==> config.mk <==
export PLATFORM = asap7
export DESIGN_NAME = elevator_controller
export DESIGN_NICKNAME = d
export VERILOG_FILES = /design/src/rtl/elevator_pkg.sv /design/src/rtl/elevator_controller_button_sync.sv /design/src/rtl/elevator_controller.sv
export SDC_FILE = /design/constraint.sdc
export NUM_CORES = 1
export LEC_CHECK = 0
export ABC_AREA = 1
export BUFFER_PORTS_ARGS = -buffer_cell BUFx2_ASAP7_75t_R
export CAP_MARGIN = 40
export CORE_MARGIN = 1
export CORE_UTILIZATION = 55
export CORNER = BC
export CTS_CLUSTER_DIAMETER = 25
export DETAILED_ROUTE_END_ITERATION = 10
export PLACE_DENSITY_LB_ADDON = 0.25
export SLEW_MARGIN = 20
export SYNTH_ARGS = -nofsm -noshare
export SYNTH_HDL_FRONTEND = slang
export SYNTH_SLANG_ARGS = --single-unit
==> constraint.sdc <==
# times in ps, capacitances in fF
create_clock -name clk_50 -period 385 [get_ports clk_50]
set_clock_uncertainty 20 [all_clocks]
set_input_delay 57.75 -clock clk_50 [delete_from_list [all_inputs] [get_ports clk_50]]
set_output_delay 57.75 -clock clk_50 [all_outputs]
set_load 10 [all_outputs]
==> src/rtl/elevator_pkg.sv <==
// Shared types and constants for the three-floor elevator scheduler.
package elevator_pkg;

  localparam int NUM_FLOORS        = 3;
  localparam int FLOOR_W           = 2;
  localparam int TIMER_W           = 3;
  localparam int DEF_TRAVEL_TICKS  = 4;
  localparam int DEF_DOOR_TICKS    = 3;

  localparam logic DIR_UP   = 1'b1;
  localparam logic DIR_DOWN = 1'b0;

  typedef enum logic [1:0] {
    IDLE      = 2'd0,
    MOVE_UP   = 2'd1,
    MOVE_DOWN = 2'd2,
    DOOR_OPEN = 2'd3
  } state_e;

  // Floors strictly above (up = 1) or strictly below (up = 0) floor f.
  function automatic logic [NUM_FLOORS-1:0] beyond_mask(input logic [FLOOR_W-1:0] f,
                                                        input logic up);
    logic [NUM_FLOORS-1:0] m;
    m = '0;
    for (int i = 0; i < NUM_FLOORS; i++) begin
      m[i] = up ? (i > int'(f)) : (i < int'(f));
    end
    return m;
  endfunction

endpackage

==> src/rtl/elevator_controller_button_sync.sv <==
// Optional 2-FF synchronizer followed by an activation-edge pulse detector.
module button_sync #(
  parameter bit SYNC       = 1'b1,
  parameter bit ACTIVE_LOW = 1'b1
) (
  input  logic clk_i,
  input  logic rst_ni,
  input  logic in_i,
  output logic pulse_o
);

  logic level_s;
  logic prev_q;

  if (SYNC) begin : g_sync
    logic s1_q;
    logic s2_q;
    always_ff @(posedge clk_i or negedge rst_ni) begin
      if (!rst_ni) begin
        s1_q <= ACTIVE_LOW;
        s2_q <= ACTIVE_LOW;
      end else begin
        s1_q <= in_i;
        s2_q <= s1_q;
      end
    end
    assign level_s = ACTIVE_LOW ? ~s2_q : s2_q;
  end else begin : g_raw
    assign level_s = ACTIVE_LOW ? ~in_i : in_i;
  end

  always_ff @(posedge clk_i or negedge rst_ni) begin
    if (!rst_ni) begin
      prev_q <= 1'b0;
    end else begin
      prev_q <= level_s;
    end
  end

  assign pulse_o = level_s & ~prev_q;

endmodule

==> src/rtl/elevator_controller.sv <==
// SCAN scheduler: latches floor calls, sequences travel and door timing on
// rising edges of the divided tick clock.
module elevator_controller
  import elevator_pkg::*;
#(
  parameter int TRAVEL_TICKS = DEF_TRAVEL_TICKS,
  parameter int DOOR_TICKS   = DEF_DOOR_TICKS
) (
  input  logic                  clk_50,
  input  logic                  reset_n,
  input  logic                  tick_clk,
  input  logic [NUM_FLOORS-1:0] button_n,
  output logic [FLOOR_W-1:0]    floor,
  output logic                  moving,
  output logic                  direction,
  output logic                  door_open,
  output logic [NUM_FLOORS-1:0] requests
);

  logic [NUM_FLOORS-1:0] press_s;
  logic                  tick_rise_s;

  for (genvar g = 0; g < NUM_FLOORS; g++) begin : g_btn
    button_sync #(.SYNC(1'b1), .ACTIVE_LOW(1'b1)) u_btn (
      .clk_i  (clk_50),
      .rst_ni (reset_n),
      .in_i   (button_n[g]),
      .pulse_o(press_s[g])
    );
  end

  // tick_clk is generated from clk_50, so only a one-cycle delay is needed.
  button_sync #(.SYNC(1'b0), .ACTIVE_LOW(1'b0)) u_tick (
    .clk_i  (clk_50),
    .rst_ni (reset_n),
    .in_i   (tick_clk),
    .pulse_o(tick_rise_s)
  );

  state_e                state_q, state_d;
  logic [FLOOR_W-1:0]    floor_q, floor_d;
  logic                  dir_q, dir_d;
  logic [TIMER_W-1:0]    timer_q, timer_d;
  logic [NUM_FLOORS-1:0] req_q, req_d;
  logic                  moving_q, moving_d;
  logic                  door_q, door_d;

  logic [NUM_FLOORS-1:0] pend_all_s;
  logic [NUM_FLOORS-1:0] clr_s;
  logic [NUM_FLOORS-1:0] press_eff_s;
  logic [FLOOR_W-1:0]    next_floor_s;

  always_comb begin
    state_d      = state_q;
    floor_d      = floor_q;
    dir_d        = dir_q;
    timer_d      = timer_q;
    clr_s        = '0;
    press_eff_s  = press_s;
    pend_all_s   = req_q | press_s;
    next_floor_s = (state_q == MOVE_UP) ? floor_q + FLOOR_W'(1) : floor_q - FLOOR_W'(1);

    case (state_q)
      IDLE: begin
        timer_d = '0;
        if (req_q[floor_q]) begin
          state_d       = DOOR_OPEN;
          clr_s[floor_q] = 1'b1;
        end else if (|(req_q & beyond_mask(floor_q, dir_q))) begin
          state_d = (dir_q == DIR_UP) ? MOVE_UP : MOVE_DOWN;
        end else if (|req_q) begin
          dir_d   = ~dir_q;
          state_d = (dir_q == DIR_UP) ? MOVE_DOWN : MOVE_UP;
        end else begin
          state_d = IDLE;
        end
      end
      MOVE_UP, MOVE_DOWN: begin
        if (tick_rise_s) begin
          if (timer_q == TIMER_W'(TRAVEL_TICKS - 1)) begin
            floor_d = next_floor_s;
            timer_d = '0;
            // A press landing in the arrival cycle is served immediately.
            if (pend_all_s[next_floor_s]) begin
              state_d             = DOOR_OPEN;
              clr_s[next_floor_s] = 1'b1;
            end else if (|(pend_all_s & beyond_mask(next_floor_s, dir_q))) begin
              state_d = state_q;
            end else begin
              state_d = IDLE;
            end
          end else begin
            timer_d = timer_q + TIMER_W'(1);
          end
        end else begin
          timer_d = timer_q;
        end
      end
      DOOR_OPEN: begin
        if (press_s[floor_q]) begin
          timer_d              = '0;
          press_eff_s[floor_q] = 1'b0;
        end else if (tick_rise_s) begin
          if (timer_q == TIMER_W'(DOOR_TICKS - 1)) begin
            state_d = IDLE;
          end else begin
            timer_d = timer_q + TIMER_W'(1);
          end
        end else begin
          timer_d = timer_q;
        end
      end
      default: begin
        state_d = IDLE;
      end
    endcase

    req_d    = (req_q | press_eff_s) & ~clr_s;
    moving_d = (state_d == MOVE_UP) || (state_d == MOVE_DOWN);
    door_d   = (state_d == DOOR_OPEN);
  end

  always_ff @(posedge clk_50 or negedge reset_n) begin
    if (!reset_n) begin
      state_q  <= IDLE;
      floor_q  <= '0;
      dir_q    <= DIR_UP;
      timer_q  <= '0;
      req_q    <= '0;
      moving_q <= 1'b0;
      door_q   <= 1'b0;
    end else begin
      state_q  <= state_d;
      floor_q  <= floor_d;
      dir_q    <= dir_d;
      timer_q  <= timer_d;
      req_q    <= req_d;
      moving_q <= moving_d;
      door_q   <= door_d;
    end
  end

  assign floor     = floor_q;
  assign moving    = moving_q;
  assign direction = dir_q;
  assign door_open = door_q;
  assign requests  = req_q;

endmodule

==> asap7_excerpts/config.mk <==
# Excerpt of asap7/config.mk
# The design's config.mk overrides what is set with ?=.
export DONT_USE_CELLS          = *x1p*_ASAP7* *xp*_ASAP7*
export DONT_USE_CELLS          += SDF* ICG*
export IO_PLACER_H             ?= M4
export IO_PLACER_V             ?= M5
export PLACE_DENSITY ?= 0.60
export MIN_ROUTING_LAYER       ?= M2
export MIN_CLK_ROUTING_LAYER   ?= M4
export MAX_ROUTING_LAYER       ?= M7
==> asap7_excerpts/tech.lef <==
# Excerpt of asap7/lef/asap7_tech_1x_201209.lef
LAYER M2
  TYPE ROUTING ;
  DIRECTION HORIZONTAL ;
  WIDTH 0.018 ;
  PITCH 0.045 0.036 ;
END M2
LAYER M3
  TYPE ROUTING ;
  DIRECTION VERTICAL ;
  PITCH 0.036 ;
  WIDTH 0.018 ;
END M3
LAYER M4
  TYPE ROUTING ;
  DIRECTION HORIZONTAL ;
  PITCH 0.048 ;
  WIDTH 0.024 ;
END M4
LAYER M5
  TYPE ROUTING ;
  DIRECTION VERTICAL ;
  PITCH 0.048 ;
  WIDTH 0.024 ;
END M5
LAYER M6
  TYPE ROUTING ;
  DIRECTION HORIZONTAL ;
  PITCH 0.064 ;
  WIDTH 0.032 ;
END M6
LAYER M7
  TYPE ROUTING ;
  DIRECTION VERTICAL ;
  PITCH 0.064 ;
  WIDTH 0.032 ;
  TYPE ROUTING ;
  DIRECTION VERTICAL ;
END M7
# Excerpt of asap7/lef/asap7sc7p5t_28_R_1x_220121a.lef
SITE asap7sc7p5t
  CLASS CORE ;
  SIZE 0.054 BY 0.270 ;
END asap7sc7p5t
==> asap7_excerpts/setRC.tcl <==
# Excerpt of asap7/setRC.tcl
# kohm/um and fF/um, for estimates until the routed wires are extracted.
set_layer_rc -layer M2 -resistance 4.62311E-02 -capacitance 1.84542E-01
set_layer_rc -layer M3 -resistance 3.63251E-02 -capacitance 1.53955E-01
set_layer_rc -layer M4 -resistance 2.03083E-02 -capacitance 1.89434E-01
set_layer_rc -layer M5 -resistance 1.93005E-02 -capacitance 1.71593E-01
set_layer_rc -layer M6 -resistance 1.18619E-02 -capacitance 1.76146E-01
set_layer_rc -layer M7 -resistance 1.25311E-02 -capacitance 1.47030E-01
set_wire_rc -signal -resistance 3.23151E-02 -capacitance 1.73323E-01
set_wire_rc -clock -resistance 5.13971E-02 -capacitance 1.44549E-01
==> asap7_excerpts/cells.lib <==
/* Excerpt of the cell library that the flow read, with its values unchanged. It holds, for a
   selection of cell families, the type with the most instances after synthesis of the first run. It
   also covers part of the worst setup path after synthesis of the first run. Some of that path's
   arcs have their delay table, in full. Units and nominal conditions, the same in each file, are
   given once. Everything else is left out. */
/* asap7/lib/NLDM/asap7sc7p5t_INVBUF_RVT_FF_nldm_220122.lib.gz */
library (asap7sc7p5t_INVBUF_RVT_FF_nldm_211120) {
  delay_model : table_lookup;
  capacitive_load_unit (1,ff);
  leakage_power_unit : "1pW";
  time_unit : "1ps";
  voltage_unit : "1V";
  nom_temperature : 0;
  nom_voltage : 0.77;
  operating_conditions (PVT_0P77V_0C) {
    process : 1;
    temperature : 0;
    voltage : 0.77;
  }
  lu_table_template (delay_template_7x7_x1) {
    variable_1 : input_net_transition;
    variable_2 : total_output_net_capacitance;
  }
  cell (INVx1_ASAP7_75t_R) {
    area : 0.04374;
    leakage_power () {
      value : 32.6162;
    }
    pin (Y) {
      direction : output;
      function : "!A";
      timing () {
        related_pin : "A";
        timing_sense : negative_unate;
        timing_type : combinational;
        cell_fall (delay_template_7x7_x1) {
          index_1 ("5, 10, 20, 40, 80, 160, 320");
          index_2 ("0.72, 1.44, 2.88, 5.76, 11.52, 23.04, 46.08");
          values ( \
            "4.69356, 6.37879, 9.72935, 16.3992, 29.7051, 56.2699, 109.458", \
            "5.91043, 7.93671, 11.3697, 17.9746, 31.2557, 57.8164, 110.967", \
            "7.4414, 10.1602, 14.3589, 21.2492, 34.4354, 61.0358, 114.182", \
            "9.35102, 13.0167, 18.6943, 27.2499, 40.9069, 67.4718, 120.526", \
            "11.6061, 16.525, 24.021, 35.6269, 53.035, 80.1167, 133.667", \
            "14.0438, 20.6049, 30.6629, 45.8437, 69.4384, 104.651, 159.314", \
            "15.9662, 24.7547, 38.2493, 58.9832, 90.5531, 137.12, 207.424" \
          );
        }
      }
    }
    pin (A) {
      direction : input;
      capacitance : 0.683716;
    }
  }
}
/* asap7/lib/NLDM/asap7sc7p5t_SIMPLE_RVT_FF_nldm_211120.lib.gz */
library (asap7sc7p5t_SIMPLE_RVT_FF_nldm_250407) {
  lu_table_template (delay_template_7x7) {
    variable_1 : input_net_transition;
    variable_2 : total_output_net_capacitance;
  }
  cell (NAND2x1_ASAP7_75t_R) {
    area : 0.08748;
    cell_leakage_power : 73.0228;
    leakage_power () {
      value : 73.0228;
    }
    pin (Y) {
      direction : output;
      function : "(!A) + (!B)";
      timing () {
        related_pin : "A";
        timing_sense : negative_unate;
        timing_type : combinational;
        cell_rise (delay_template_7x7) {
          index_1 ("5, 10, 20, 40, 80, 160, 320");
          index_2 ("0.72, 1.44, 2.88, 5.76, 11.52, 23.04, 46.08");
          values ( \
            "7.75494, 9.7572, 13.6493, 21.2951, 36.4812, 66.7706, 127.311", \
            "9.39398, 11.4082, 15.3268, 23.0008, 38.2052, 68.507, 129.047", \
            "12.2943, 14.6909, 18.764, 26.4519, 41.6977, 72.0438, 132.584", \
            "16.4925, 19.5726, 24.8797, 33.49, 48.736, 79.0879, 139.679", \
            "22.6271, 26.6672, 33.6571, 44.9163, 62.784, 93.2773, 153.858", \
            "31.9254, 37.2873, 46.4897, 61.2265, 84.8613, 121.191, 182.38", \
            "47.13, 54.009, 65.6682, 85.2453, 116.418, 164.373, 238.201" \
          );
        }
      }
    }
    pin (A) {
      direction : input;
      capacitance : 1.07898;
    }
    pin (B) {
      direction : input;
      capacitance : 1.08055;
    }
  }
  cell (NOR2x1_ASAP7_75t_R) {
    area : 0.08748;
    cell_leakage_power : 45.8729;
    leakage_power () {
      value : 45.8729;
    }
    pin (Y) {
      direction : output;
      function : "(!A * !B)";
    }
    pin (A) {
      direction : input;
      capacitance : 1.08944;
    }
    pin (B) {
      direction : input;
      capacitance : 1.10419;
    }
  }
  cell (OR3x1_ASAP7_75t_R) {
    area : 0.08748;
    pin (Y) {
      direction : output;
      function : "(A) + (B) + (C)";
      timing () {
        related_pin : "A";
        timing_sense : positive_unate;
        timing_type : combinational;
        cell_fall (delay_template_7x7) {
          index_1 ("5, 10, 20, 40, 80, 160, 320");
          index_2 ("0.72, 1.44, 2.88, 5.76, 11.52, 23.04, 46.08");
          values ( \
            "17.9991, 20.5635, 24.8166, 32.2026, 45.8747, 72.5993, 125.823", \
            "19.2306, 21.7854, 26.045, 33.4353, 47.1098, 73.841, 127.065", \
            "22.079, 24.6317, 28.8915, 36.2849, 49.9621, 76.7037, 129.928", \
            "26.5332, 29.1725, 33.542, 41.0852, 54.8386, 81.5859, 134.822", \
            "33.1559, 35.8486, 40.2492, 47.8224, 61.7935, 88.764, 142.04", \
            "43.2044, 46.103, 50.6897, 58.3465, 72.2511, 99.2284, 152.798", \
            "59.3552, 62.4705, 67.4788, 75.4555, 89.3861, 116.242, 169.615" \
          );
        }
      }
    }
    pin (A) {
      direction : input;
      capacitance : 0.653695;
    }
    pin (B) {
      direction : input;
      capacitance : 0.613187;
    }
    pin (C) {
      direction : input;
      capacitance : 0.646268;
    }
  }
}
/* asap7/lib/NLDM/asap7sc7p5t_SEQ_RVT_FF_nldm_220123.lib */
library (asap7sc7p5t_SEQ_RVT_FF_nldm_220123) {
  cell (DFFASRHQNx1_ASAP7_75t_R) {
    area : 0.37908;
    leakage_power () {
      value : 190.671;
    }
    pin (QN) {
      direction : output;
      function : "IQN";
    }
    pin (CLK) {
      direction : input;
      capacitance : 0.503152;
    }
    pin (D) {
      direction : input;
      capacitance : 0.623429;
    }
    pin (RESETN) {
      direction : input;
      capacitance : 0.802909;
    }
    pin (SETN) {
      direction : input;
      capacitance : 1.16446;
    }
    ff (IQN,IQNN) {
      clear : "!SETN";
      clocked_on : "CLK";
      next_state : "!D";
      preset : "!RESETN";
    }
  }
}
# Word-level counts from Yosys, hierarchy flattened

Cells that the tools add are included.

Output and inout port bits: 8
Flip-flop bits (word level): 23

Bitwise gates (word level): 22
$add $sub $neg: 3
Reduce and logical (&&, ||, !) cells: 11
Eq/ne operators: 11
Multiplexer cells: 43
$lt $le $gt $ge: 14

Operators with widths:

| kind                                                              | number |
|---|---|
| 2-to-1 mux 3 bit                                                  | 11 |
| 2-to-1 mux 2 bit                                                  | 13 |
| bitwise AND 3 bit                                                 | 4 |
| 2-to-1 mux 1 bit                                                  | 11 |
| NOT 1 bit                                                         | 10 |
| case mux 3 bit (3 select lines)                                   | 1 |
| OR reduction 3 bit                                                | 3 |
| equality test 2 bit, second input constant                        | 4 |
| less-than comparator 1 x 2 -> 1 bit, first input constant         | 4 |
| binary-select mux 1 bit (select 2 bit)                            | 3 |
| equality test 3 x 2 -> 1 bit, second input constant               | 2 |
| less-than comparator 2 x 3 -> 1 bit, second input constant        | 2 |
| != test 3 bit, second input constant                              | 2 |
| NOT 3 bit                                                         | 2 |
| bitwise OR 3 bit                                                  | 2 |
| case mux 2 bit (3 select lines)                                   | 1 |
| case mux 3 bit (2 select lines)                                   | 1 |
| AND reduction 3 bit                                               | 2 |
| bitwise AND 1 bit                                                 | 4 |
| demux 1 bit (select 2 bit)                                        | 2 |
| equality test 2 x 1 -> 1 bit, second input constant               | 2 |
| greater-or-equal comparator 2 x 1 -> 1 bit, second input constant | 2 |
| > comparator 1 x 2 -> 1 bit, first input constant                 | 2 |
| > comparator 2 bit, first input constant                          | 2 |
| 10 further kinds                                                  | 12 |

# Longest topological paths before layout

Gate-level depths: netlist of the first run.

Word-level depth: 13
Mapped depth: 11

# Modules after synthesis

From an unflattened synthesis of the first run, not the netlist that was laid out.

Cells, all modules: 155
Area total of the unflattened synthesis: 21.491 µm²

By module, submodules not included:

| module                            | cells an instance | sequential area each (µm²) | instances | area an instance (µm²) |
|---|---|---|---|---|
| elevator_controller               | 134               | 4.928                      | 1         | 16.811 |
| button_sync at g_btn[0].u_btn ... | 6                 | 1.137                      | 3         | 1.371 |
| button_sync at u_tick             | 3                 | 0.379                      | 1         | 0.569 |

# Worst setup path before layout of the first run

No wires, ideal clock.

Path kind: register -> register
Start point: register req_q[2] (netlist: requests[2])
End point: register moving_q (netlist: moving)
Setup time: 15.1 ps
Cell stages (with the launch flop): 9
Setup slack: 150.2 ps
Path buffers: 0
Period minus slack after synthesis: 234.8 ps
Arrival time: 199.7 ps
Cell sequence: DFFASRHQNx1 > INVx1 > NAND2x1 > AOI21x1 > OR3x1 > NAND2x1 > AOI21x1 > NAND2x1 > XOR2x1

Cells in the longest elaborated chain, start to end: 10
Elaborated cells on any way between the ends: 21

Ends and longest elaborated chain:

| item                                                                | RTL line                   | text |
|---|---|---|
| from (decl)                                                         | elevator_controller.sv:44  | `logic [NUM_FLOORS-1:0] req_q, req_d;` |
| from (signal assigned)                                              | elevator_controller.sv:137 | `req_q <= req_d;` |
| bitwise OR 3 bit                                                    | elevator_controller.sv:60  | `pend_all_s = req_q \| press_s;` |
| bitwise AND 3 bit                                                   | elevator_controller.sv:87  | `end else if (\|(pend_all_s & beyond_mask(next_floor_s, dir_q))) begin` |
| OR reduction 3 bit                                                  | elevator_controller.sv:87  |  |
| 2-to-1 mux 2 bit                                                    | elevator_controller.sv:87  |  |
| 2-to-1 mux 2 bit                                                    | elevator_controller.sv:84  | `if (pend_all_s[next_floor_s]) begin` |
| 2-to-1 mux 2 bit                                                    | elevator_controller.sv:80  | `if (timer_q == TIMER_W'(TRAVEL_TICKS - 1)) begin` |
| 2-to-1 mux 2 bit                                                    | elevator_controller.sv:79  | `if (tick_rise_s) begin` |
| case mux 2 bit (3 select lines) *                                   | elevator_controller.sv:63  | `case (state_q)` |
| named net state_d[0]                                                | elevator_controller.sv:40  | `state_e state_q, state_d;` |
| equality test 2 x 1 -> 1 bit or equality test 2 bit (tied branches) | elevator_controller.sv:119 | `moving_d = (state_d == MOVE_UP) \|\| (state_d == MOVE_DOWN);` |
| logical OR 1 bit *                                                  | elevator_controller.sv:119 |  |
| named net moving_d                                                  | elevator_controller.sv:45  | `logic moving_q, moving_d;` |
| to (signal assigned)                                                | elevator_controller.sv:138 | `moving_q <= moving_d;` |
| to (decl)                                                           | elevator_controller.sv:45  |  |

The timed path passes the listed nets; every way through them passes the cells marked *. The select of a mux whose other input is x is not followed.
A chain may end at the register's enable or synchronous reset.

# Final worst setup path of the first run

Start point: register floor_q[0] (netlist: floor[0])
End point: register moving_q (netlist: moving)

Cells in the longest elaborated chain, start to end: 13
Elaborated cells on any way between the ends: 40

Ends and longest elaborated chain:

| item                                                                | RTL line                   | text |
|---|---|---|
| from (decl)                                                         | elevator_controller.sv:41  | `logic [FLOOR_W-1:0] floor_q, floor_d;` |
| from (signal assigned)                                              | elevator_controller.sv:134 | `floor_q <= floor_d;` |
| subtractor 2 x 1 -> 2 bit or adder 2 x 1 -> 2 bit (tied branches)   | elevator_controller.sv:61  | `next_floor_s = (state_q == MOVE_UP) ? floor_q + FLOOR_W'(1) : floor_q - FLOOR_W'(1);` |
| 2-to-1 mux 2 bit                                                    | elevator_controller.sv:61  |  |
| less-than comparator 1 x 2 -> 1 bit, or another cell as far along   | elevator_pkg.sv:26         | `m[i] = up ? (i > int'(f)) : (i < int'(f));` |
| 2-to-1 mux 1 bit                                                    | elevator_pkg.sv:26         |  |
| bitwise AND 3 bit                                                   | elevator_controller.sv:87  |  |
| OR reduction 3 bit                                                  | elevator_controller.sv:87  |  |
| 2-to-1 mux 2 bit                                                    | elevator_controller.sv:87  |  |
| 2-to-1 mux 2 bit                                                    | elevator_controller.sv:84  |  |
| 2-to-1 mux 2 bit                                                    | elevator_controller.sv:80  |  |
| 2-to-1 mux 2 bit                                                    | elevator_controller.sv:79  |  |
| case mux 2 bit (3 select lines) *                                   | elevator_controller.sv:63  |  |
| named net state_d[1]                                                | elevator_controller.sv:40  |  |
| equality test 2 x 1 -> 1 bit or equality test 2 bit (tied branches) | elevator_controller.sv:119 |  |
| logical OR 1 bit *                                                  | elevator_controller.sv:119 |  |
| named net moving_d                                                  | elevator_controller.sv:45  |  |

Marked as above.

# The excerpt's cells in the synthesized netlist of the first run

Cells by type:

| library cell     | number | area (µm²) |
|---|---|---|
| INVx1            | 25     | 1.094 |
| DFFASRHQNx1      | 23     | 8.719 |
| NAND2x1          | 19     | 1.662 |
| NOR2x1           | 15     | 1.312 |
| OR3x1            | 1      | 0.087 |
| other types (23) | 74     | 8.617 |
| all cells        | 157    | 21.491 |

# Slew, load and delay along the worst setup path after synthesis of the first run

No wires, ideal clock.

Path kind: register -> register
Launch clock arrival: 0.0 ps

Arcs:

| library cell | timing arc | edge in and out | input slew (ps) | fanout | load capacitance (fF) | arc delay (ps) | arrival at the output (ps) |
|---|---|---|---|---|---|---|---|
| DFFASRHQNx1  | CLK->QN    | rise->rise      | 0.0             | 6      | 5.01                  | 51.9           | 51.9 |
| INVx1        | A->Y       | rise->fall      | 39.5            | 2      | 11.05                 | 39.6           | 91.6 |
| NAND2x1      | A->Y       | fall->rise      | 58.7            | 1      | 1.22                  | 21.8           | 113.4 |
| AOI21x1      | A1->Y      | rise->fall      | 23.4            | 2      | 1.34                  | 11.9           | 125.3 |
| OR3x1        | A->Y       | fall->fall      | 14.5            | 2      | 1.74                  | 23.9           | 149.2 |
| NAND2x1      | B->Y       | fall->rise      | 13.5            | 1      | 1.22                  | 10.2           | 159.5 |
| AOI21x1      | A1->Y      | rise->fall      | 15.2            | 1      | 1.05                  | 9.5            | 169.0 |
| NAND2x1      | A->Y       | fall->rise      | 11.5            | 2      | 2.32                  | 14.3           | 183.3 |
| XOR2x1       | A->Y       | rise->rise      | 19.6            | 1      | 0.62                  | 16.4           | 199.7 |

Arrival time: 199.7 ps
Required time: 349.9 ps
Setup slack: 150.2 ps

==> reports/summary.txt, run 1 <==
status: completed
IO Port Bufs: 13
min Tclk post-route: 256 ps
Compound-Gate Fraction of Synth Area: 18.1%
total grt overflow: 0
Ports: 14
GRT Util Overall: 6.73%
CTS buffer count: 3
total number of vias: 1391
main combinational cell family by area after synthesis: simple AND/OR/NAND/NOR gates
DR WL/cell: 1.39 µm
die height: 8.25 µm
RSZ-0062 raised after global routing: no
startpoint types: flop
XOR/XNOR Fraction of Synth Area: 5.36%
Critical Path, Cell by Cell: XOR2x1 -> XOR2x2 -> NOR2x2 -> OAI21x1 -> NAND3x2 -> NOR2x2 -> NAND2x2 -> XOR2x1
HP Class: input port to asynchronous set/reset pin
vias in the first global route: 1335
Fin Setup TNS: 0 ps
Syn Inst Count: 157
Iteration-0 DRC Markers: 25
worst path required time: 389 ps
Net Sw Frac: 54.0%
post-synthesis sequential area ratio: 40.6%
Net Switching: 0.318 mW
Worst EP arrival: 260 ps
Least-Margin Pin Slew: 82.3 ps
Crit. End Element: flop
Max Clk Rate: 3900 MHz
drt via density: 5.80
Non-Filler Instances: 240
CTS Buffer Depth: 2
post-synthesis register bit count: 23
sequential share of power: 27.0%
placed wire-length estimate: 277 µm
DRT antenna net count: 0
clock power share: 7.1%
routability cong.: 0.511
relative slew slack: 74.3%
clock sinks: 23
critical path type: flop to flop
max-slew violations: 0
# DRC: 0
Final Hold Fails: 0
Setup Viol. Count Final: 0
critical path's largest stage delay: 74 ps
Max-cap violations: 0
Final Cycle Share: 66.6%
FP Rows: 22
Avg Inst Size Synth: 0.137 µm²
Synthesis Warnings: 1
Clock Tree Root: BUFx2
area grow syn2layout: 15.6%
share of cells above drive strength 1: 21.4%
Core ar.: 36.9 µm²
Detailed Route WL: 333 µm
Power Dens Cells: 23700 nW/µm²
largest net degree at the start of global routing: 24
Die Area: 68.1 µm²
Skew-Pair Late Insertion Delay: 37 ps
Initial Util: 58.3%
Layout Nets: 203
final core occ: 67.4%
CTS tree: done
number of distinct library cells after synthesis: 28
number of antenna diodes: 0
Die Width: 8.25 µm
Adder-Cell Fraction of Synth Area: 0%
slowest stage cell, crit path: DFFASRHQNx1
H-tree depth: 1
Inst Count DP: 232
P_int: 0.270 mW
first-pass GRT wire length: 579 µm
DRT Pass-1 Iters: 2
peak supply drop: 0.00679 V
static leakage: 12.1 nW
Comb power frac: 65.9%
synthesized area: 21.5 µm²
CP max FO: 8
final hold slack: 7.86 ps
clock transition at the registers of the reported paths: 31 ps
Simple-Gate Fraction of Synth Area: 27.7%
fill cell total of the finished layout: 211
## flip-flops by register name, summed over array words and instances, names as in the netlist
signal and cells:
direction 1, moving 1, g_btn.u_btn.prev_q 3, g_btn.u_btn.g_sync.s2_q 3
g_btn.u_btn.g_sync.s1_q 3, floor 2, requests 3, state_q 2
u_tick.prev_q 1, timer_q 3, door_open 1
## through the flow
step	instance area, µm²	setup WS [ps]	power, mW
after global routing	24.8	119	0.611
after global placement	24.2	137	0.544
after floorplan	22.5	150	0.515
after detailed placement	24.2	135	0.549
final	24.8	129	0.588
after CTS	24.8	129	0.591
## repair_timing
action | in CTS | in global routing
setup buffers | 0 | 0
hold buffers | 4 | 0
gates resized for setup | 0 | 0
endpoints found under the hold margin | 4 | 0
## placed cells by master (no fill, tap or decap), drive strengths merged
master     synthesis  final
NAND3              3      3
TIEHI              1     23
OR2                1      1
OR4                1      1
XOR2               6      6
AND2               6      6
AO22               1      1
NOR2              17     17
AOI21             12     12
OAI21              7      7
OR3                1      1
AO21              11     11
XNOR2              1      1
INV               28     29
DFFASRHQN         23     23
AOI211             1      1
BUF                4     20
AND3              10     10
AOI221             2      2
NAND2             21     21
## cell type report
| type | instances | area [µm²] | share of cell area (%) |
|---|---|---|---|
| tie cells | 23 | 1.01 | 4.05 |
| clock inverters | 1 | 0.0875 | 0.352 |
| well taps | 44 | 1.28 | 5.16 |
| clock buffers | 3 | 0.219 | 0.880 |
| inverters | 28 | 1.28 | 5.16 |
| multi-input cells | 101 | 11.0 | 44.3 |
| repair buffers | 17 | 1.24 | 4.99 |
| flip-flops and latches | 23 | 8.72 | 35.1 |
## cells by family after synthesis
group           Yosys count
other cells               1
flops                    23
buf+inv                  32
simple gates             60
compound gates           34
xor+xnor                  7
## synth_stat cells, drive strengths merged
cell	number	area share, %
AND2	6	2.4
AND3	10	4.6
AO21	11	4.5
AO22	1	0.61
AOI21	12	6.5
AOI211	1	0.81
AOI221	2	1.9
BUF	4	2.0
DFFASRHQN	23	41
INV	28	6.0
NAND2	21	9.1
NAND3	3	2.8
NOR2	17	7.5
OAI21	7	3.8
OR2	1	0.41
OR3	1	0.41
OR4	1	0.47
TIEHI	1	0.20
XNOR2	1	0.75
XOR2	6	4.6
## power groups by stage
stage	sequential [mW]	combinational (mW)	clock, mW
floorplan	0.141	0.374	0
global placement	0.160	0.384	0
detailed placement	0.162	0.387	0
CTS	0.159	0.389	0.0433
global route	0.161	0.404	0.0453
finish	0.159	0.388	0.0419
## path summary, 6_finish.rpt
| kind | from | to | slack, ps | cells past startpoint |
|---|---|---|---|---|
| setup / recovery | floor[0] | moving | 129 | 8 |
| hold / removal | reset_n | g_btn[1].u_btn.prev_q | 8 | 1 |
| setup reg to reg | floor[0] | moving | 129 | 8 |
| hold reg to reg | g_btn[1].u_btn.g_sync.s2_q | g_btn[1].u_btn.prev_q | 10 | 0 |
| max in group asynchronous | reset_n | direction | 295 | 1 |
| min in group clk_50 | button_n[0] | g_btn[0].u_btn.g_sync.s1_q | 8 | 2 |
## critical path, delay by kind of cell (launching register included)
kind            cells  cell delay, ps
flops               1              74
compound gates      1              13
simple gates        4              50
xor+xnor            3              85
## per-layer routing
metal | up-vias | global-route usage (%) | routed length [µm]
M1 | 544 | - | -
M2 | 783 | 14.9 | 127
M3 | 54 | 13.8 | 170
M4 | 10 | 1.60 | 23
M5 | 0 | 2.58 | 12
M6 | 0 | 0 | 0
M7 | - | 0 | 0
No activity file was read; power rests on OpenSTA's default activity.
==> inputs of run 2 (changes only) <==
--- a/config.mk
+++ b/config.mk
@@ -5,11 +5,11 @@
 export SDC_FILE = /design/constraint.sdc
 export NUM_CORES = 1
 export LEC_CHECK = 0
-export ABC_AREA = 1
+export ABC_AREA = 0
 export BUFFER_PORTS_ARGS = -buffer_cell BUFx2_ASAP7_75t_R
 export CAP_MARGIN = 40
 export CORE_MARGIN = 1
-export CORE_UTILIZATION = 55
+export CORE_UTILIZATION = 53
 export CORNER = BC
 export CTS_CLUSTER_DIAMETER = 25
 export DETAILED_ROUTE_END_ITERATION = 10
==> constraint.sdc (replaced) <==
# times in ps, capacitances in fF
create_clock -name clk_50 -period 210 [get_ports clk_50]
set_clock_uncertainty 20 [all_clocks]
set_input_delay 31.5 -clock clk_50 [delete_from_list [all_inputs] [get_ports clk_50]]
set_output_delay 31.5 -clock clk_50 [all_outputs]
set_load 10 [all_outputs]
==> reports/summary.txt, run 2 <==
drt via density: 6.17 (was 5.80)
H-tree depth: 1 (unchanged)
IO Port Bufs: 13 (unchanged)
RSZ-0062 raised after global routing: yes (was no)
status: finished, violations left (was completed)
clock transition at the registers of the reported paths: 28 ps (was 31 ps)
final hold slack: 1.74 ps (was 7.86 ps)
post-synth top area cell: DFFASRHQNx1 (unchanged)
synthesized area: 21.3 µm² (was 21.5 µm²)
worst r2r dst: state_q[1] (was moving)
Hold Crit Start: tick_clk
post-synthesis sequential area ratio: 40.9% (was 40.6%)
count leader, synth: DFFASRHQNx1 (was INVx1)
most frequent cells in the layout: BUFx2, BUFx3, DFFASRHQNx1, TIEHIx1, INVx1 (was INVx1, DFFASRHQNx1, TIEHIx1)
static leakage: 15.3 nW (was 12.1 nW)
Setup crit start: floor[0] (unchanged)
most common cell after layout, fill and taps aside: BUFx2 (was INVx1)
Final Hold Fails: 0 (unchanged)
Design Power: 1.21 mW (was 0.588 mW)
largest net degree at the start of global routing: 17 (was 24)
Placed Area: 26.1 µm² (was 24.2 µm²)
pre-CTS setup slack: -7.74 ps (was 135 ps)
Synth top cells by count: DFFASRHQNx1, INVx1 (was INVx1, DFFASRHQNx1, NAND2x1)
HP Class: input port to flop (was input port to asynchronous set/reset pin)
max-slew violations: 0 (unchanged)
FP Rows: 23 (was 22)
Max-cap violations: 0 (unchanged)
Die Width: 8.34 µm (was 8.25 µm)
placed wire-length estimate: 324 µm (was 277 µm)
DRT antenna net count: 0 (unchanged)
DRT Pass-1 Iters: 2 (unchanged)
number of antenna diodes: 0 (unchanged)
Power Dens Cells: 43600 nW/µm² (was 23700 nW/µm²)
Synthesis Warnings: 1 (unchanged)
die height: 8.34 µm (was 8.25 µm)
failing checks: negative setup slack
Critical Path, Cell by Cell: BUFx3 -> XNOR2x1 -> AO21x2 -> AND3x1 -> OA211x2 -> OA211x2 -> OR3x2 (was XOR2x1 -> XOR2x2 -> NOR2x2 -> OAI21x1 -> NAND3x2 -> NOR2x2 -> NAND2x2 -> XOR2x1)
CTS buffer count: 3 (unchanged)
Reg2Reg Depth: 7 (was 8)
CP max FO: 4 (was 8)
Most used DFF post-synth: DFFASRHQNx1 (unchanged)
Inst Count DP: 248 (was 232)
Die Area: 69.6 µm² (was 68.1 µm²)
final core occ: 71.6% (was 67.4%)
startpoint types: flop (unchanged)
slowest stage cell, crit path: DFFASRHQNx1 (unchanged)
Hold Path Stages: 3
Clock Tree Root: BUFx2 (unchanged)
routability cong.: 0.492 (was 0.511)
Syn Inst Count: 147 (was 157)
peak supply drop: 0.0128 V (was 0.00679 V)
Ports: 14 (unchanged)
Least-Margin Pin Slew: 53.7 ps (was 82.3 ps)
Worst EP arrival: 234 ps (was 260 ps)
CTS Buffer Depth: 2 (unchanged)
Crit. End Element: flop (unchanged)
Initial Util: 54.8% (was 58.3%)
total grt overflow: 0 (unchanged)
Detailed Route WL: 422 µm (was 333 µm)
Fin Setup TNS: -32.7 ps (was 0 ps)
Async S/R FF share, synth: 100% (unchanged)
first-pass GRT wire length: 711 µm (was 579 µm)
min Tclk post-route: 221 ps (was 256 ps)
total number of vias: 1665 (was 1391)
area grow syn2layout: 30.6% (was 15.6%)
number of distinct library cells after synthesis: 39 (was 28)
cell mode on critical path: OA211x2
post-synthesis register bit count: 23 (unchanged)
synth top area cells: DFFASRHQNx1, OA211x2, OA21x2, AND2x2, AO21x1 (was DFFASRHQNx1, NAND2x1, AOI21x1, NOR2x1, INVx1)
Non-Filler Instances: 270 (was 240)
Layout Nets: 231 (was 203)
CTS tree: done (unchanged)
Final WS setup: -10.6 ps (was 129 ps)
Hold EP: u_tick.prev_q
# DRC: 0 (unchanged)
top cell type's share of synthesized area: 40.9% (was 40.6%)
critical path type: flop to flop (unchanged)
setup slack, reg-to-reg: -11 ps (was 129 ps)
clock sinks: 23 (unchanged)
Final Cycle Share: 105% (was 66.6%)
DR WL/cell: 1.56 µm (was 1.39 µm)
worst path required time: 223 ps (was 389 ps)
share of cells above drive strength 1: 49.6% (was 21.4%)
reg2reg start: floor[0] (unchanged)
Max Clk Rate: 4530 MHz (was 3900 MHz)
Core ar.: 38.9 µm² (was 36.9 µm²)
relative slew slack: 83.2% (was 74.3%)
Setup Viol. Count Final: 5 (was 0)
Iteration-0 DRC Markers: 20 (was 25)
vias in the first global route: 1623 (was 1335)
critical path's largest stage delay: 50 ps (was 74 ps)
Avg Inst Size Synth: 0.145 µm² (was 0.137 µm²)
GRT Util Overall: 8.01% (was 6.73%)
final instance area: 27.8 µm² (was 24.8 µm²)
Skew-Pair Late Insertion Delay: 35 ps (was 37 ps)
## run 2: cell count changes after synthesis, sizes merged, moves of 3 or more
cell,change
NAND2,-12
OA211,+9
OAI21,-6
AOI21,-9
OA21,+9
XOR2,-5
OR3,+6
INV,-10
AND4,+6
NOR2,-14
AND2,+3
OR2,+3
## run 2: cell type report
type                    count  area, µm²
fillers                   206       11.1
multi-input cells          99       10.9
flip-flops and latches     23       8.72
repair buffers             57       4.59
well taps                  46       1.34
tie cells                  23       1.01
inverters                  18      0.948
clock buffers               4      0.292
## run 2: power breakdown
part	switching [mW]	internal (mW)
registers	0.0438	0.216
clock network	0.0484	0.0256
logic	0.457	0.423
total	0.549	0.664
## run 2: how the worst max path moves through the flow
stage | to | slack (ps)
2_1_floorplan | direction | -14
3_3_place_gp | direction | -5
3_5_place_dp | state_q[1] | -8
4_1_cts | state_q[1] | -10
5_1_grt | state_q[1] | -13
6_report | state_q[1] | -11
## run 2: logic make-up after synthesis
group                      synth area share [%]
adders and majority gates                 0.616
DFF                                        40.9
other                                     0.205
xor gates and xnor gates                   3.08
AOI/OAI and AO/OA                          23.6
buffers and inverters                      7.87
and+or+nand+nor                            23.7
## run 2: worst max-delay path, delay by kind of cell, from the launching register on
family	cells	cell delay, ps
flops	1	50
compound gates	3	72
xor+xnor	1	21
buf+inv	1	20
simple gates	2	35
## run 2: routing by layer
metal | vias up | global-route usage (%) | wire length [µm]
M6 | 0 | 0 | 0
M3 | 100 | 18.4 | 233
M4 | 11 | 1.69 | 52
M1 | 648 | - | -
M5 | 0 | 2.03 | 9
M2 | 906 | 16.4 | 128
M7 | - | 0 | 0
## run 2: timing repair
action                                  4_1_cts  5_1_grt
setup buffers                                 3        0
endpoints found under the setup margin        6        9
pin swaps                                     4        7
hold buffers                                 15        0
resized for setup                             2        1
hold endpoints to repair                     27        0
==> inputs of run 3 (changes only) <==
--- a/config.mk
+++ b/config.mk
@@ -13,7 +13,7 @@
 export CORNER = BC
 export CTS_CLUSTER_DIAMETER = 25
 export DETAILED_ROUTE_END_ITERATION = 10
-export PLACE_DENSITY_LB_ADDON = 0.25
+export PLACE_DENSITY_LB_ADDON = 0.08
 export SLEW_MARGIN = 20
 export SYNTH_ARGS = -nofsm -noshare
 export SYNTH_HDL_FRONTEND = slang
==> reports/summary.txt, run 3 (synthesized netlist as in run 2, its figures left out) <==
status: finished, violations left (unchanged)
failing checks: negative setup slack (unchanged)
CTS Buffer Depth: 2 (unchanged)
Layout Nets: 230 (was 231)
M4 wire length: 44 µm (was 52 µm)
Setup Viol. Count Final: 5 (unchanged)
Worst EP arrival: 235 ps (was 234 ps)
Initial Util: 54.8% (unchanged)
Design Power: 1.22 mW (was 1.21 mW)
Max Clk Rate: 4510 MHz (was 4530 MHz)
Final Cycle Share: 105% (about the same)
GRT Util Overall: 8.02% (was 8.01%)
clock transition at the registers of the reported paths: 27 ps (was 28 ps)
FP Rows: 23 (unchanged)
Skew-Pair Late Insertion Delay: 35 ps (about the same)
Ports: 14 (unchanged)
Least-Margin Pin Slew: 53.7 ps (about the same)
min Tclk post-route: 222 ps (was 221 ps)
DRT Pass-1 Iters: 2 (unchanged)
pre-CTS setup slack: -10.1 ps (was -7.74 ps)
# DRC: 0 (unchanged)
number of antenna diodes: 0 (unchanged)
first-pass GRT wire length: 702 µm (was 711 µm)
Inst Count DP: 245 (was 248)
Final WS setup: -11.5 ps (was -10.6 ps)
Die Area: 69.6 µm² (unchanged)
Clock Tree Root: BUFx2 (unchanged)
die height: 8.34 µm (unchanged)
static leakage: 15.5 nW (was 15.3 nW)
placed wire-length estimate: 314 µm (was 324 µm)
Core ar.: 38.9 µm² (unchanged)
Crit. End Element: flop (unchanged)
worst path required time: 223 ps (about the same)
drt via density: 6.35 (was 6.17)
IO Port Bufs: 13 (unchanged)
Final Hold Fails: 0 (unchanged)
HP Class: input port to flop (unchanged)
DR WL/cell: 1.57 µm (was 1.56 µm)
routability cong.: 0.506 (was 0.492)
Die Width: 8.34 µm (unchanged)
CTS buffer count: 3 (unchanged)
fill cell total of the finished layout: 208 (was 206)
max-slew violations: 0 (unchanged)
RSZ-0062 raised after global routing: yes (unchanged)
Max-cap violations: 0 (unchanged)
critical path type: flop to flop (unchanged)
peak supply drop: 0.0118 V (was 0.0128 V)
vias in the first global route: 1566 (was 1623)
final hold slack: 7.45 ps (was 1.74 ps)
Power Dens Cells: 43700 nW/µm² (was 43600 nW/µm²)
clock sinks: 23 (unchanged)
most frequent cells in the layout: BUFx2, DFFASRHQNx1, TIEHIx1, BUFx3, INVx1 (was BUFx2, BUFx3, DFFASRHQNx1, TIEHIx1, INVx1)
CTS tree: done (unchanged)
M3 WL: 224 µm (was 233 µm)
FF+latch area: 8.72 µm² (unchanged)
total grt overflow: 0 (unchanged)
DRT antenna net count: 0 (unchanged)
share of cells above drive strength 1: 49.3% (was 49.6%)
total number of vias: 1708 (was 1665)
largest net degree at the start of global routing: 17 (unchanged)
CP max FO: 11 (was 4)
startpoint types: flop (unchanged)
area grow syn2layout: 31.1% (was 30.6%)
H-tree depth: 1 (unchanged)
M2 wire length: 142 µm (was 128 µm)
Non-Filler Instances: 269 (was 270)
Multi-input gate area: 10.9 µm² (about the same)
most common cell after layout, fill and taps aside: BUFx2 (unchanged)
Detailed Route WL: 421 µm (was 422 µm)
Iteration-0 DRC Markers: 22 (was 20)
relative slew slack: 83.2% (about the same)
==> run 3: through the flow <==
step,area [µm²],TNS (ps),utilization (%)
floorplan,22.3,-46.6,-
global placement,26.0,-19.9,66.9
detailed placement,26.0,-25.0,66.9
CTS,27.8,-40.4,71.5
global route,27.9,-65.4,71.9
finish,27.9,-43.6,71.9
==> run 3: cell type report <==
| class | instances | area share, % |
|---|---|---|
| Timing Repair Buffer | 56 | 17.1 |
| Sequential cell | 23 | 31.2 |
| Inverter | 18 | 3.34 |
| Multi-Input combinational cell | 99 | 38.9 |
| Clock buffer | 4 | 1.04 |
| Tap cell | 46 | 4.80 |
| Tie cell | 23 | 3.60 |
==> run 3: what timing repair did <==
item                                    in CTS  in global routing
pin swaps                                    4                  2
hold buffers                                15                  1
resized for setup                            1                  3
cloned                                       1                  0
endpoints found under the setup margin       7                  9
setup buffers                                3                  0
hold endpoints to repair                    27                  1
==> run 3: power breakdown <==
group	internal (mW)	switching [mW]	total, mW
clock network	0.0256	0.0480	0.0736
registers	0.216	0.0382	0.254
logic	0.430	0.464	0.894
==> run 3: worst paths after layout <==
kind                                            start                    endpoint  slack (ps)  cells past startpoint
min in group asynchronous                     reset_n                   direction          10                      4
max reg2reg                                  floor[0]                  state_q[1]         -12                      7
min reg2reg                g_btn[0].u_btn.g_sync.s2_q       g_btn[0].u_btn.prev_q          12                      0
max                                          floor[0]                  state_q[1]         -12                      7
min                                       button_n[0]  g_btn[0].u_btn.g_sync.s1_q           7                      4
max in group asynchronous                     reset_n                    floor[0]         112                      5
==> run 3: worst max-delay path, stage by stage (launching register included) <==
cell and delay, ps:
DFFASRHQNx1 49, BUFx6f 21, XNOR2x1 21, AO21x2 24
AND4x1 14, OR3x1 24, OA211x2 23, OR3x2 22
==> run 3: routing by layer <==
| metal | track usage, % | part of all wire, % | vias to the layer above |
|---|---|---|---|
| M6 | 0 | 0 | 0 |
| M7 | 0 | 0 | - |
| M3 | 17.8 | 53 | 125 |
| M5 | 1.72 | 2.4 | 0 |
| M1 | - | - | 645 |
| M2 | 17.4 | 34 | 919 |
| M4 | 1.88 | 10 | 19 |
